--- src/rtl/serial_frame_rx_if.sv ---
// Serial ingest bundle: qualified bit stream in, deserialised payload words and framing strobes out.
// The receiver uses the slave modport and the source/consumer side uses the master modport.
interface serial_frame_rx_if #(
    parameter int WORD_W = 8
);
    logic              serial_data;
    logic              data_ena;
    logic              clear;
    logic [WORD_W-1:0] word;
    logic              word_valid;
    logic [7:0]        word_idx;
    logic              header_found;
    logic              hdr_id;
    logic              in_frame;
    logic              frame_done;

    modport slave (
        input  serial_data, data_ena, clear,
        output word, word_valid, word_idx, header_found, hdr_id, in_frame, frame_done
    );

    modport master (
        output serial_data, data_ena, clear,
        input  word, word_valid, word_idx, header_found, hdr_id, in_frame, frame_done
    );
endinterface

--- src/rtl/serial_frame_rx.sv ---
// Serial frame receiver: slides a bit window to find header A/B at any alignment, then
// deserialises PAYLOAD_WORDS words aligned to that header with per-word strobes.
module serial_frame_rx #(
    parameter int              WORD_W        = 8,
    parameter bit              LSB_FIRST     = 1'b1,
    parameter logic [WORD_W-1:0] HDR_A       = 8'hA5,
    parameter logic [WORD_W-1:0] HDR_B       = 8'hC3,
    parameter int              PAYLOAD_WORDS = 4
) (
    input  logic               clk_50,
    input  logic               reset_n,
    serial_frame_rx_if.slave   rx
);

    typedef enum logic [0:0] {
        ST_HUNT    = 1'b0,
        ST_PAYLOAD = 1'b1
    } state_t;

    localparam logic [5:0] FILL_MAX = 6'(WORD_W);
    localparam logic [5:0] LAST_BIT = 6'(WORD_W - 1);
    localparam logic [7:0] LAST_IDX = 8'(PAYLOAD_WORDS - 1);

    state_t              state_r, state_nx_s;
    logic [WORD_W-1:0]   window_r, window_nx_s, shifted_s;
    logic [5:0]          fill_r, fill_nx_s;
    logic [5:0]          bit_cnt_r, bit_cnt_nx_s;
    logic [7:0]          idx_r, idx_nx_s;
    logic [WORD_W-1:0]   word_r, word_nx_s;
    logic [7:0]          word_idx_r, word_idx_nx_s;
    logic                hdr_id_r, hdr_id_nx_s;
    logic                word_valid_r, word_valid_nx_s;
    logic                header_found_r, header_found_nx_s;
    logic                frame_done_r, frame_done_nx_s;
    logic                in_frame_r, in_frame_nx_s;
    logic                hit_a_s, hit_b_s, hunt_ready_s;

    function automatic logic [WORD_W-1:0] shift_in(input logic [WORD_W-1:0] win, input logic b);
        if (LSB_FIRST) begin
            shift_in = {b, win[WORD_W-1:1]};
        end else begin
            shift_in = {win[WORD_W-2:0], b};
        end
    endfunction

    // Window including the current bit; header match looks at this, not the stored window.
    always_comb begin
        shifted_s    = shift_in(window_r, rx.serial_data);
        hit_a_s      = (shifted_s == HDR_A);
        hit_b_s      = (shifted_s == HDR_B);
        hunt_ready_s = (fill_r >= LAST_BIT);
    end

    // State register.
    always_ff @(posedge clk_50 or negedge reset_n) begin
        if (!reset_n) begin
            state_r <= ST_HUNT;
        end else begin
            state_r <= state_nx_s;
        end
    end

    // Next-state, datapath and strobe decode; clear overrides any bit arriving this cycle.
    always_comb begin
        state_nx_s        = state_r;
        window_nx_s       = window_r;
        fill_nx_s         = fill_r;
        bit_cnt_nx_s      = bit_cnt_r;
        idx_nx_s          = idx_r;
        word_nx_s         = word_r;
        word_idx_nx_s     = word_idx_r;
        hdr_id_nx_s       = hdr_id_r;
        word_valid_nx_s   = 1'b0;
        header_found_nx_s = 1'b0;
        frame_done_nx_s   = 1'b0;
        if (rx.clear) begin
            state_nx_s   = ST_HUNT;
            window_nx_s  = '0;
            fill_nx_s    = 6'd0;
            bit_cnt_nx_s = 6'd0;
            idx_nx_s     = 8'd0;
        end else if (rx.data_ena) begin
            window_nx_s = shifted_s;
            case (state_r)
                ST_HUNT: begin
                    fill_nx_s = (fill_r == FILL_MAX) ? fill_r : fill_r + 6'd1;
                    if (hunt_ready_s && (hit_a_s || hit_b_s)) begin
                        state_nx_s        = ST_PAYLOAD;
                        header_found_nx_s = 1'b1;
                        hdr_id_nx_s       = ~hit_a_s;
                        bit_cnt_nx_s      = 6'd0;
                        idx_nx_s          = 8'd0;
                        window_nx_s       = '0;
                        fill_nx_s         = 6'd0;
                    end else begin
                        state_nx_s = ST_HUNT;
                    end
                end
                ST_PAYLOAD: begin
                    if (bit_cnt_r == LAST_BIT) begin
                        word_nx_s       = shifted_s;
                        word_valid_nx_s = 1'b1;
                        word_idx_nx_s   = idx_r;
                        bit_cnt_nx_s    = 6'd0;
                        if (idx_r == LAST_IDX) begin
                            // Last word: the next header must be built from fresh bits only.
                            state_nx_s      = ST_HUNT;
                            frame_done_nx_s = 1'b1;
                            window_nx_s     = '0;
                            fill_nx_s       = 6'd0;
                            idx_nx_s        = 8'd0;
                        end else begin
                            idx_nx_s = idx_r + 8'd1;
                        end
                    end else begin
                        bit_cnt_nx_s = bit_cnt_r + 6'd1;
                    end
                end
                default: begin
                    state_nx_s  = ST_HUNT;
                    window_nx_s = '0;
                    fill_nx_s   = 6'd0;
                end
            endcase
        end else begin
            state_nx_s = state_r;
        end
        in_frame_nx_s = (state_nx_s == ST_PAYLOAD);
    end

    // Datapath and registered outputs.
    always_ff @(posedge clk_50 or negedge reset_n) begin
        if (!reset_n) begin
            window_r       <= '0;
            fill_r         <= 6'd0;
            bit_cnt_r      <= 6'd0;
            idx_r          <= 8'd0;
            word_r         <= '0;
            word_idx_r     <= 8'd0;
            hdr_id_r       <= 1'b0;
            word_valid_r   <= 1'b0;
            header_found_r <= 1'b0;
            frame_done_r   <= 1'b0;
            in_frame_r     <= 1'b0;
        end else begin
            window_r       <= window_nx_s;
            fill_r         <= fill_nx_s;
            bit_cnt_r      <= bit_cnt_nx_s;
            idx_r          <= idx_nx_s;
            word_r         <= word_nx_s;
            word_idx_r     <= word_idx_nx_s;
            hdr_id_r       <= hdr_id_nx_s;
            word_valid_r   <= word_valid_nx_s;
            header_found_r <= header_found_nx_s;
            frame_done_r   <= frame_done_nx_s;
            in_frame_r     <= in_frame_nx_s;
        end
    end

    assign rx.word         = word_r;
    assign rx.word_valid   = word_valid_r;
    assign rx.word_idx     = word_idx_r;
    assign rx.header_found = header_found_r;
    assign rx.hdr_id       = hdr_id_r;
    assign rx.in_frame     = in_frame_r;
    assign rx.frame_done   = frame_done_r;

endmodule

--- src/flat_wrapper.sv ---
// flat-port wrapper written by rule: the top's interface ports become plain ports
module serial_frame_rx_flat 
#(
    parameter int              WORD_W        = 8,
    parameter bit              LSB_FIRST     = 1'b1,
    parameter logic [WORD_W-1:0] HDR_A       = 8'hA5,
    parameter logic [WORD_W-1:0] HDR_B       = 8'hC3,
    parameter int              PAYLOAD_WORDS = 4
)
  (clk_50, reset_n, rx_serial_data, rx_data_ena, rx_clear, rx_word, rx_word_valid, rx_word_idx, rx_header_found, rx_hdr_id, rx_in_frame, rx_frame_done);
  serial_frame_rx_if #(.WORD_W(WORD_W)) rx_i ();
  input  logic clk_50;
  input  logic reset_n;
  input wire logic [$bits(rx_i.serial_data)-1:0] rx_serial_data;
  input wire logic [$bits(rx_i.data_ena)-1:0] rx_data_ena;
  input wire logic [$bits(rx_i.clear)-1:0] rx_clear;
  output wire logic [$bits(rx_i.word)-1:0] rx_word;
  output wire logic [$bits(rx_i.word_valid)-1:0] rx_word_valid;
  output wire logic [$bits(rx_i.word_idx)-1:0] rx_word_idx;
  output wire logic [$bits(rx_i.header_found)-1:0] rx_header_found;
  output wire logic [$bits(rx_i.hdr_id)-1:0] rx_hdr_id;
  output wire logic [$bits(rx_i.in_frame)-1:0] rx_in_frame;
  output wire logic [$bits(rx_i.frame_done)-1:0] rx_frame_done;
  assign rx_i.serial_data = rx_serial_data;
  assign rx_i.data_ena = rx_data_ena;
  assign rx_i.clear = rx_clear;
  assign rx_word = rx_i.word;
  assign rx_word_valid = rx_i.word_valid;
  assign rx_word_idx = rx_i.word_idx;
  assign rx_header_found = rx_i.header_found;
  assign rx_hdr_id = rx_i.hdr_id;
  assign rx_in_frame = rx_i.in_frame;
  assign rx_frame_done = rx_i.frame_done;
  serial_frame_rx #(.WORD_W(WORD_W), .LSB_FIRST(LSB_FIRST), .HDR_A(HDR_A), .HDR_B(HDR_B), .PAYLOAD_WORDS(PAYLOAD_WORDS)) u_core (.clk_50(clk_50), .reset_n(reset_n), .rx(rx_i));
endmodule
--- config.mk ---
export PLATFORM = asap7
export DESIGN_NAME = serial_frame_rx_flat
export DESIGN_NICKNAME = d
export VERILOG_FILES = /design/src/rtl/serial_frame_rx_if.sv /design/src/rtl/serial_frame_rx.sv /design/src/flat_wrapper.sv
export SDC_FILE = /design/constraint.sdc
export NUM_CORES = 1
export LEC_CHECK = 0
export BUFFER_PORTS_ARGS = -buffer_cell BUFx2_ASAP7_75t_R
export CAP_MARGIN = 20
export CORE_AREA = 1 1 9.7 9.9
export CORNER = TC
export CTS_CLUSTER_DIAMETER = 40
export CTS_CLUSTER_SIZE = 16
export DETAILED_ROUTE_END_ITERATION = 16
export DIE_AREA = 0 0 10.7 10.9
export GPL_TIMING_DRIVEN = 0
export HOLD_SLACK_MARGIN = 10.0
export PLACE_DENSITY_LB_ADDON = 0.1
export SYNTH_ARGS = -nofsm -noshare
export SYNTH_HDL_FRONTEND = slang
export SYNTH_SLANG_ARGS = --single-unit
--- constraint.sdc ---
# times in ps, capacitances in fF
create_clock -name clk_50 -period 366 [get_ports clk_50]
set_input_delay 73.2 -clock clk_50 [delete_from_list [all_inputs] [get_ports clk_50]]
set_output_delay 73.2 -clock clk_50 [all_outputs]
set_load 2 [all_outputs]
# After elaboration in Yosys (flattened, before gate mapping)

Cells that the tools add are included.

Bits in registers: 49
Bits of input ports: 5
Output and inout bits: 21
Word-level logic and storage cells: 77

Add/subtract/negate cells: 3
$lt $le $gt $ge: 1
Eq/ne operators: 9
Mux-type cells: 42
Bitwise operators: 3
Reductions and logical operators: 8

Operators with widths:

| kind                | number |
|---|---|
| $mux 8              | 10 |
| $mux 6              | 10 |
| $pmux 8 s2          | 2 |
| $pmux 6 s2          | 2 |
| $mux 1              | 17 |
| $eq 8x8->1 const B  | 2 |
| $add 6x1->6 const B | 2 |
| $reduce_and 4->1    | 3 |
| $add 8x1->8 const B | 1 |
| $eq 8x2->1 const B  | 1 |
| $eq 6x3->1 const B  | 1 |
| $eq 6x4->1 const B  | 1 |
| $ge 6x3->1 const B  | 1 |
| $ne 3x3->1 const B  | 2 |
| $ne 4x4->1 const B  | 1 |
| $ne 3x2->1 const B  | 1 |
| $not 1->1           | 3 |
| $reduce_and 3->1    | 1 |
| $pmux 1 s2          | 1 |
| $reduce_and 2->1    | 1 |
| $reduce_bool 2->1   | 1 |
| $logic_and 1x1->1   | 1 |
| $logic_or 1x1->1    | 1 |

# Depth between registers and ports, before layout

Gate-level depths: netlist of run 1.

Depth after elaboration: 7
Gate-level depth with buffers: 7
Mapped depth without buffers: 6

# Least setup slack after synthesis of run 1

Ideal clock, no wire load.

Kind: register to register
Start point: register u_core.bit_cnt_r[1]
End point: register u_core.idx_r[6]
Setup time: 19.0 ps
Arrival time: 272.0 ps
Path slack: 75.0 ps
Stages on the path, launching flop included: 7
Buffers on the path: 0
Period minus slack after synthesis: 291.0 ps
Cells stage by stage: DFFASRHQNx1 > NOR3x2 > AND5x2 > AOI211x1 > AOI221x1 > AND5x1 > AO21x1

Longest elaborated chain between the ends: 3

Ends and longest elaborated chain:

| what                       | RTL line               | RTL |
|---|---|---|
| start: declaration         | serial_frame_rx.sv:27  | `logic [5:0] bit_cnt_r, bit_cnt_nx_s;` |
| start signal: assignment   | serial_frame_rx.sv:148 | `bit_cnt_r <= bit_cnt_nx_s;` |
| $eq 6x3->1                 | serial_frame_rx.sv:100 | `if (bit_cnt_r == LAST_BIT) begin` |
| $ne 3x3->1 (no line)       | --                     |  |
| $reduce_and 3->1 (no line) | --                     |  |
| end signal: assignment     | serial_frame_rx.sv:149 | `idx_r <= idx_nx_s;` |
| end: declaration           | serial_frame_rx.sv:28  | `logic [7:0] idx_r, idx_nx_s;` |

No other way between the ends.
A chain may end at the register's enable or synchronous reset.

# Final worst setup path of run 1

Start point: register u_core.idx_r[6]
End point: register u_core.fill_r[2]

Longest elaborated chain between the ends: 3

Ends and longest elaborated chain:

| what                       | RTL line               | RTL |
|---|---|---|
| $eq 8x2->1                 | serial_frame_rx.sv:105 | `if (idx_r == LAST_IDX) begin` |
| $ne 3x3->1 (no line)       | --                     |  |
| $reduce_and 4->1 (no line) | --                     |  |
| end signal: assignment     | serial_frame_rx.sv:147 | `fill_r <= fill_nx_s;` |
| end: declaration           | serial_frame_rx.sv:26  | `logic [5:0] fill_r, fill_nx_s;` |

No other way between the ends.

==> results of run 1 <==
==> power groups by stage <==
stage / Clock (uW) / Sequential (uW) / Combinational [uW]
finish: 78.1 / 98.6 / 40.1
global route: 83.3 / 99.0 / 42.5
CTS: 79.0 / 98.7 / 40.0
detailed placement: 0 / 102 / 39.9
global placement: 0 / 102 / 39.6
floorplan: 0 / 102 / 31.8
==> metal layers <==
| layer | GRT usage (%) | vias up |
|---|---|---|
| M5 | 2.194 | 0 |
| M2 | 15.26 | 1387 |
| M1 | - | 945 |
| M6 | 0 | 0 |
| M7 | 0 | - |
| M3 | 13.09 | 120 |
| M4 | 1.984 | 19 |
==> critical path, delay by kind of cell, from the launching register on <==
family / cells / cell delay, ps
and+or+nand+nor: 5 / 189
DFF: 1 / 85
AOI/OAI and AO/OA: 1 / 26
==> stage by stage <==
step / setup WS (ps) / utilization (%) / hold WS [ps] / power (uW) / instances
after floorplan: 75.00 / - / 52.04 / 133.6 / 296
after global placement: 48.11 / 56.00 / 62.37 / 141.9 / 384
after detailed placement: 47.71 / 56.00 / 62.40 / 142.2 / 384
after CTS: 46.14 / 56.95 / 30.82 / 217.6 / 392
after global routing: 34.25 / 56.95 / 28.02 / 224.8 / 392
final: 44.49 / 56.95 / 31.42 / 216.8 / 392
==> final cells by class <==
class | instances | area, um^2
fill | 404 | 32.13
sequential | 48 | 18.20
multi-input combinational | 145 | 15.10
tie | 48 | 2.100
inverter | 46 | 2.012
tap | 64 | 1.866
timing repair buffer | 24 | 1.750
buffer | 9 | 0.7727
clock buffer | 6 | 0.5395
clock inverter | 2 | 0.1750
==> worst paths after layout <==
kind                                                        start                                 to  depth (start not counted)
min in group asynchronous                                 reset_n       u_core.rx.hdr_id$_DFFE_PN0P_                          1
worst max-delay path                  u_core.idx_r[6]$_DFFE_PN0P_       u_core.fill_r[2]$_DFFE_PN0P_                          6
worst min register to register  u_core.rx.word_idx[0]$_DFFE_PN0P_  u_core.rx.word_idx[0]$_DFFE_PN0P_                          1
worst min-delay path                               rx_serial_data     u_core.window_r[7]$_DFFE_PN0P_                          3
worst max register to register        u_core.idx_r[6]$_DFFE_PN0P_       u_core.fill_r[2]$_DFFE_PN0P_                          6
max in group asynchronous                                 reset_n     u_core.window_r[6]$_DFFE_PN0P_                          1
==> sequential cells by signal, indices dropped and copies added (netlist names) <==
register and flops:
u_core.idx_r 8, u_core.rx.word 8, u_core.rx.word_idx 8, u_core.window_r 7, u_core.bit_cnt_r 6, u_core.fill_r 6, u_core.rx.frame_done 1, u_core.rx.hdr_id 1
u_core.rx.header_found 1, u_core.rx.word_valid 1, u_core.state_r 1
==> cell usage after synthesis (7+ instances only) <==
cell          n
AND2x2        7
AO21x1       22
OA21x2       17
DFFASRHQNx1  48
OR2x2         9
INVx1        46
OAI22x1       7
NAND2x1      18
NOR2x1        9
AND4x1       11
AND3x1        7
==> cells by family (layout without fill, tap and decap cells) <==
kind of cell / Yosys count / after routing / share of synthesized area, %
AO/OA/AOI/OAI: 67 / 67 / 20.30
XOR/XNOR: 1 / 1 / 0.4439
buffers and inverters: 55 / 87 / 7.708
flip-flops: 48 / 48 / 50.36
other: 1 / 48 / 0.1211
AND/OR/NAND/NOR: 77 / 77 / 21.07
==> metrics, run 1 <==
status finished, final reports clean; post-route ant nets 0; post_cts resized 0; part of the power in registers 45.5%; setup_tns 0 ps; CTS tree built; Area contributors post-synth DFFASRHQNx1 (50%), INVx1 (5.6%), AO21x1 (5.3%); VDD IR-drop max 1.718 mV; Synth Flop Type DFFASRHQNx1; WL per Instance 1.526 um; maximum net fanout on the critical path 9; Starting Density 48.40%; CP required 407 ps; CP Cell Sequence AND4x1, AND4x1, NOR2x1, NOR2x1, AND3x1, AO32x1; Placed Area between 40 and 50 um^2; Layout area overhead 17.68%; most frequent cells in the layout DFFASRHQNx1 (48), TIEHIx1 (48), INVx1 (46); Slew Viols, Final 0; worst reg2reg setup slack 44 ps; final cell area excluding filler cells 42.52 um^2; DR DRC count 0; slowest CP cell DFFASRHQNx1; clk root buf BUFx2; slew margin rel. 34.82%; CP startpoint kind flop; number of global-route vias before repair 2,229; total track usage 6.637%; chip width 10.70 um; ANT cells 0; CTS Buffer Depth 2; H-tree depth 2; Power Internal around 130 uW; Ys Warns 1; Power per Cell Area 5098 nW/um^2; synthesized cell area ~36 um^2; largest net degree at the start of global routing just under 50; fraction of layout cells with a size suffix above 1 roughly a quarter; CTS Hold Bufs 0; sequential-to-total area share from yosys stat between 50 and 60%; share of synthesized registers carrying an async set or reset 100.0%; Core Region 74.65 um^2; Critical Path Max Stage Delay 85 ps; Leak Pwr approximately 0.03 uW; CTS buffer count 5; Netlist cell types 31; Syn Area/Cell approximately 0.15 um^2; dominant cell type by area after synthesis DFFASRHQNx1; Worst EP arrival 363 ps; Synth top area share just over 50%; final net count 332; Hold Violations, Final 0; worst skew pair latency 60 ps; WS Path Type reg2reg; first-pass GRT wire length slightly above 1 mm; M3 WL 300 um; Top Layer Used M5; drt pass-1 iters 3; Tightest Pin Transition about 210 ps; clock skew about 8 ps; routed length on M4 ~48 um; Post-Synthesis Cells 249; combinational power share 18.5%; routed vias/inst 6.304; max-cap violation count 0; RePlAce Congestion 0.5211; total grt overflow 0; post-route minimum period roughly 320 ps; setup bufs post-CTS 0; Seq cells post-synth 48; die height 10.90 um; total wire length 598 um; final setup violation count 0; final worst path period share between 80% and 90%; Port Buffers 24; Worst-path clk slew ~47 ps; CP endpoint kind flop; total die area about 120 um^2; Clock power frac 36.0%; Net Sw Power 83.31 uW; hpwl dp 437.5 um; initial drt markers 93; hold crit path type in2reg; RSZ-0062 raised after global routing false; sw frac about two fifths; Max Clock Freq 3110 MHz; DR vias between 2,000 and 2,500; clock sink count 48; wire length on M2 232 um; I/O pin total 26; row cnt 32
No activity file was read; power rests on OpenSTA's default activity.
==> run 2: changes to the inputs <==
--- a/config.mk
+++ b/config.mk
@@ -7,15 +7,17 @@
 export LEC_CHECK = 0
 export BUFFER_PORTS_ARGS = -buffer_cell BUFx2_ASAP7_75t_R
 export CAP_MARGIN = 20
-export CORE_AREA = 1 1 9.7 9.9
+export CORE_AREA = 1 1 9 9.2
 export CORNER = TC
 export CTS_CLUSTER_DIAMETER = 40
 export CTS_CLUSTER_SIZE = 16
 export DETAILED_ROUTE_END_ITERATION = 16
-export DIE_AREA = 0 0 10.7 10.9
+export DIE_AREA = 0 0 10 10.2
 export GPL_TIMING_DRIVEN = 0
 export HOLD_SLACK_MARGIN = 10.0
+export MAX_ROUTING_LAYER = M5
 export PLACE_DENSITY_LB_ADDON = 0.1
+export RECOVER_POWER = 25
 export SYNTH_ARGS = -nofsm -noshare
 export SYNTH_HDL_FRONTEND = slang
 export SYNTH_SLANG_ARGS = --single-unit
==> run 2 against run 1 <==
  * Non-clock buffer count is the same
  * Count of clock-buffer cells in the layout grew 1
  * Worst hold slack gained 2.4 ps
  * Combinational power is essentially flat
  * Register-to-register slack gained 4 ps
  * Via count shrank 2.3%
  * Sequential share of layout area grew 0.12 points
  * Die area shrank 13%
  * Worst setup slack gained 3.7 ps
  * Largest power group unchanged
==> metrics, run 2 (synthesis gave the netlist of run 1 again) <==
die height 10.20 um; final worst path period share 86.83%; total wire length 569 um; wire length on M2 222 um; hold path startpoint rx_serial_data; row cnt 30; WL per Instance 1.466 um; CP required a little over 400 ps; worst hold path depth 3; worst reg2reg setup slack 48 ps; Setup Slack @ Placement 48.50 ps; footprint of the multi-input gates 15.10 um^2; post_cts resized 0; largest net degree at the start of global routing 49; drt pass-1 iters 3; max-cap violation count 0; most frequent cells in the layout DFFASRHQNx1 (48), TIEHIx1 (48), INVx1 (46); DR vias 2,415; Hold Path End u_core.window_r[7]$_DFFE_PN0P_; routed length on M4 approximately 45 um; DR DRC count 0; fin cells 388; Worst-path clk slew between 40 and 50 ps; Starting Density 56.19%; # fillers 365; Core Region 64.30 um^2; total track usage 9.443%; CTS Buffer Depth 2; Power per Cell Area 5096 nW/um^2; CP startpoint kind flop; I/O pin total 26; clock skew 5.974 ps; number of global-route vias before repair 2,220; Slew Viols, Final 0; worst r2r path cells 6; CTS buffer count 5; final setup violation count 0; setup bufs post-CTS 0; RSZ-0062 raised after global routing false; clk root buf BUFx2; hpwl dp 424.1 um; final cell area excluding filler cells ~42 um^2; Placed Cells 380; status finished, final reports clean; post-route ant nets 0; M2 Use GR 16.27%; M4 Use GR 2.284%; Layout area overhead 17.35%; Hold Violations, Final 0; RePlAce Congestion 0.5412; H-tree depth 2; CP endpoint kind flop; fraction of layout cells with a size suffix above 1 24.09%; final net count around 330; routed vias/inst 6.224; GRT busiest layer M2; WS Path Type reg2reg; Placed Area ~42 um^2; maximum net fanout on the critical path 7; Max Clock Freq between 3000 and 4000 MHz; slew margin rel. 35.27%; M3 WL roughly 290 um; initial drt markers 28; Leak Pwr 0.03001 uW; fin worst setup slack 48.21 ps; chip width 10 um; Tightest Pin Transition approximately 210 ps; Worst EP arrival 359 ps; worst skew pair latency roughly 56 ps; r2r startpoint u_core.bit_cnt_r[1]$_DFFE_PN0P_; setup_tns 0 ps; clock sink count 48; Port Buffers 24; total die area 102.0 um^2; CTS tree built; CTS Hold Bufs 0; post-route minimum period 317.8 ps; routing usage on M3 14.74%; RR Endpoint u_core.idx_r[6]$_DFFE_PN0P_; Sequential Area 18.20 um^2; hold crit path type in2reg; VDD IR-drop max approximately 2.2 mV; Overall Power 216.1 uW; first-pass GRT wire length ~970 um; ANT cells 0; total grt overflow 0
==> run 2: cell types whose count changed in the layout (fill, tap and decap cells not counted) <==
cell and delta:
BUFx10 +1, BUFx2 +1, BUFx8 -1, INVx5 -1
==> run 2: metrics by stage <==
stage / utilization, % / hold WS, ps
after floorplan: - / 52.04
after global placement: 64.83 / 58.47
after detailed placement: 64.83 / 59.16
after CTS: 65.94 / 32.75
after global routing: 65.94 / 30.79
final: 65.94 / 33.87
==> run 2: how the worst max path moves through the flow <==
stage / from / slack, ps / cells past startpoint / end
4_1_cts: u_core.bit_cnt_r[1]$_DFFE_PN0P_ / 48 / 6 / u_core.idx_r[6]$_DFFE_PN0P_
6_report: u_core.bit_cnt_r[1]$_DFFE_PN0P_ / 48 / 6 / u_core.idx_r[6]$_DFFE_PN0P_
5_1_grt: u_core.bit_cnt_r[1]$_DFFE_PN0P_ / 37 / 6 / u_core.idx_r[6]$_DFFE_PN0P_
2_1_floorplan: u_core.bit_cnt_r[1]$_DFFE_PN0P_ / 75 / 6 / u_core.idx_r[6]$_DFFE_PN0P_
3_3_place_gp: rx_clear / 49 / 8 / u_core.idx_r[4]$_DFFE_PN0P_
3_5_place_dp: rx_clear / 49 / 8 / u_core.idx_r[4]$_DFFE_PN0P_
==> run 2: where the power goes <==
group          internal (uW)  switching, uW
clock                   29.2           48.4
sequential              92.8           5.84
combinational           14.5           25.2
==> run 2: final cells by class <==
class | count | share of cell area, %
flip-flops and latches | 48 | 42.92
clock inverters | 1 | 0.1719
multi-input cells | 145 | 35.63
inverters | 46 | 4.746
well taps | 60 | 4.127
tie cells | 48 | 4.952
repair buffers | 24 | 4.127
plain buffers | 9 | 1.823
clock buffers | 7 | 1.513
==> run 2: routing by layer <==
metal  vias to the layer above  part of all wire [%]
M1                         945                     -
M2                        1362                    39
M3                          90                    50
M4                          18                   7.9
M5                           0                   2.5
M6                           0                     0
M7                           -                     0
==> run 2: worst max-delay path: stages, from the launching register on <==
cell and delay (ps):
DFFASRHQNx1 91, NOR3x2 23, AND5x2 44, AOI211x1 20, AOI221x1 55, AND5x1 51
AO21x1 17
==> run 3: changes to the inputs <==
==> constraint.sdc (replaced) <==
# times in ps, capacitances in fF
create_clock -name clk_50 -period 366 [get_ports clk_50]
set_input_delay 18.3 -clock clk_50 [delete_from_list [all_inputs] [get_ports clk_50]]
set_output_delay 18.3 -clock clk_50 [all_outputs]
set_load 2 [all_outputs]
==> run 3 against run 2 <==
  * Cell count grew 1.8%
  * Non-clock buffer count rose by 7
  * Die area did not move
  * Fmax down 0.11%
  * Clock power is essentially flat
  * Via count increased by 0.91%
  * Global-route usage up 0.16 points
  * Utilization is 0.79 points higher
  * Final area rose by 1.2%
  * Clock skew is 0.072 ps lower
  * Register-to-register slack is essentially flat
  * Count of clock-buffer cells in the layout unchanged
  * Critical path type unchanged
  * Largest power group unchanged
==> metrics, run 3 (synthesis gave the netlist of run 1 again) <==
status finished, final reports clean; die height about 10 um; Layout area overhead 18.77%; post-route ant nets 0; Sequential Area 18.20 um^2; CTS buffer count 5; WS Path Type reg2reg; drt pass-1 iters 3; Power per Cell Area 5062 nW/um^2; total track usage approximately a tenth; total die area 102.0 um^2; final cell area excluding filler cells 42.91 um^2; WL per Instance 1.461 um; total wire length ~580 um; ANT cells 0; fraction of layout cells with a size suffix above 1 25.67%; Clock power frac 35.8%; I/O pin total 26; row cnt 30; worst reg2reg setup slack 48 ps; Slew Viols, Final 0; DR vias 2,437; clock skew 5.902 ps; Power Internal roughly 140 uW; most frequent cells in the layout DFFASRHQNx1 (48), TIEHIx1 (48), INVx1 (46); CP required about 400 ps; number of global-route vias before repair 2,267; final setup violation count 0; largest net degree at the start of global routing a little under 50; max-cap violation count 0; hpwl dp 424.1 um; maximum net fanout on the critical path 7; CTS tree built; Leak Pwr 0.03055 uW; VDD IR-drop max 2.251 mV; final worst path period share 86.93%; final net count 339; routed vias/inst ~6.2; RSZ-0062 raised after global routing false; total grt overflow 0; post-route minimum period 318.1 ps; Starting Density about 56%; initial drt markers 25; Hold Violations, Final 0; clock sink count 48; slew margin rel. 35.28%; clk root buf BUFx2; Worst EP arrival 359 ps; part of the power in registers between 40 and 50%; Fin Hold WS 9.166 ps; RePlAce Congestion 0.5412; post_cts resized 0; Tightest Pin Transition 207.1 ps; CTS Buffer Depth 2; Core Region around 64 um^2; CP endpoint kind flop; # fillers 368; sw frac a little under two fifths; Worst-path clk slew roughly 42 ps; Net Sw Power 79.84 uW; Max Clock Freq 3143 MHz; H-tree depth 2; first-pass GRT wire length 983 um; combinational power share between 10% and 20%; DR DRC count 0; worst skew pair latency 57 ps; hold crit path type in2async; Port Buffers 24; footprint of the multi-input gates 15.10 um^2; setup_tns 0 ps; Placed Area 41.68 um^2; chip width 10 um; CP startpoint kind flop
run 3: cell types whose count changed in the layout (fill, tap and decap cells not counted):
| cell | before | now |
|---|---|---|
| BUFx2 | 35 | 42 |
run 3: path summary, 6_finish.rpt:
path,from,end,depth (start not counted)
setup / recovery,u_core.bit_cnt_r[1]$_DFFE_PN0P_,u_core.idx_r[6]$_DFFE_PN0P_,6
hold / removal,reset_n,u_core.rx.word_idx[4]$_DFFE_PN0P_,2
setup reg to reg,u_core.bit_cnt_r[1]$_DFFE_PN0P_,u_core.idx_r[6]$_DFFE_PN0P_,6
hold reg to reg,u_core.rx.word_idx[0]$_DFFE_PN0P_,u_core.rx.word_idx[0]$_DFFE_PN0P_,1
max in group asynchronous,reset_n,u_core.bit_cnt_r[3]$_DFFE_PN0P_,2
min in group clk_50,rx_serial_data,u_core.window_r[7]$_DFFE_PN0P_,5
run 3: critical path, stage by stage (launching register included):
cell         delay (ps)
DFFASRHQNx1          91
NOR3x2               23
AND5x2               44
AOI211x1             20
AOI221x1             56
AND5x1               51
AO21x1               17
run 3: per-layer routing:
layer  up-vias  routed length (um)  global-route usage, %
M4          18                  46                  2.244
M3          89                 294                  15.12
M6           0                   0                      -
M5           0                  14                  2.099
M2        1371                 222                  16.46
M7           -                   0                      -
M1         959                   -                      -
run 3: timing repair:
action / in CTS / in global routing
hold buffers: 7 / 0
setup buffers: 0 / 0
hold endpoints to repair: 54 / 0
run 3: power groups by stage:
stage / registers, uW / clock network (uW) / logic [uW]
after floorplan: 102 / 0 / 31.8
after global placement: 102 / 0 / 39.4
after detailed placement: 102 / 0 / 39.6
after CTS: 98.7 / 78.9 / 40.8
after global routing: 99.0 / 82.7 / 43.2
final: 98.6 / 77.7 / 40.9
run 3: cell type report:
cell class,instances,area share [%]
Inverter,46,4.689
Tie cell,48,4.893
Multi-Input combinational cell,145,35.20
Timing Repair Buffer,31,5.267
Tap cell,60,4.077
Sequential cell,48,42.41
Buffer,9,1.801
Clock inverter,1,0.1699
Clock buffer,7,1.495
run 3: stage by stage:
stage | setup slack, ps | cells | power, uW | util [%]
2_1_floorplan | 75.00 | 296 | 133.6 | -
3_3_place_gp | 58.92 | 380 | 141.6 | 64.83
3_5_place_dp | 57.17 | 380 | 141.9 | 64.83
4_1_cts | 47.90 | 395 | 218.4 | 66.73
5_1_grt | 37.31 | 395 | 225.0 | 66.73
6_report | 47.85 | 395 | 217.2 | 66.73
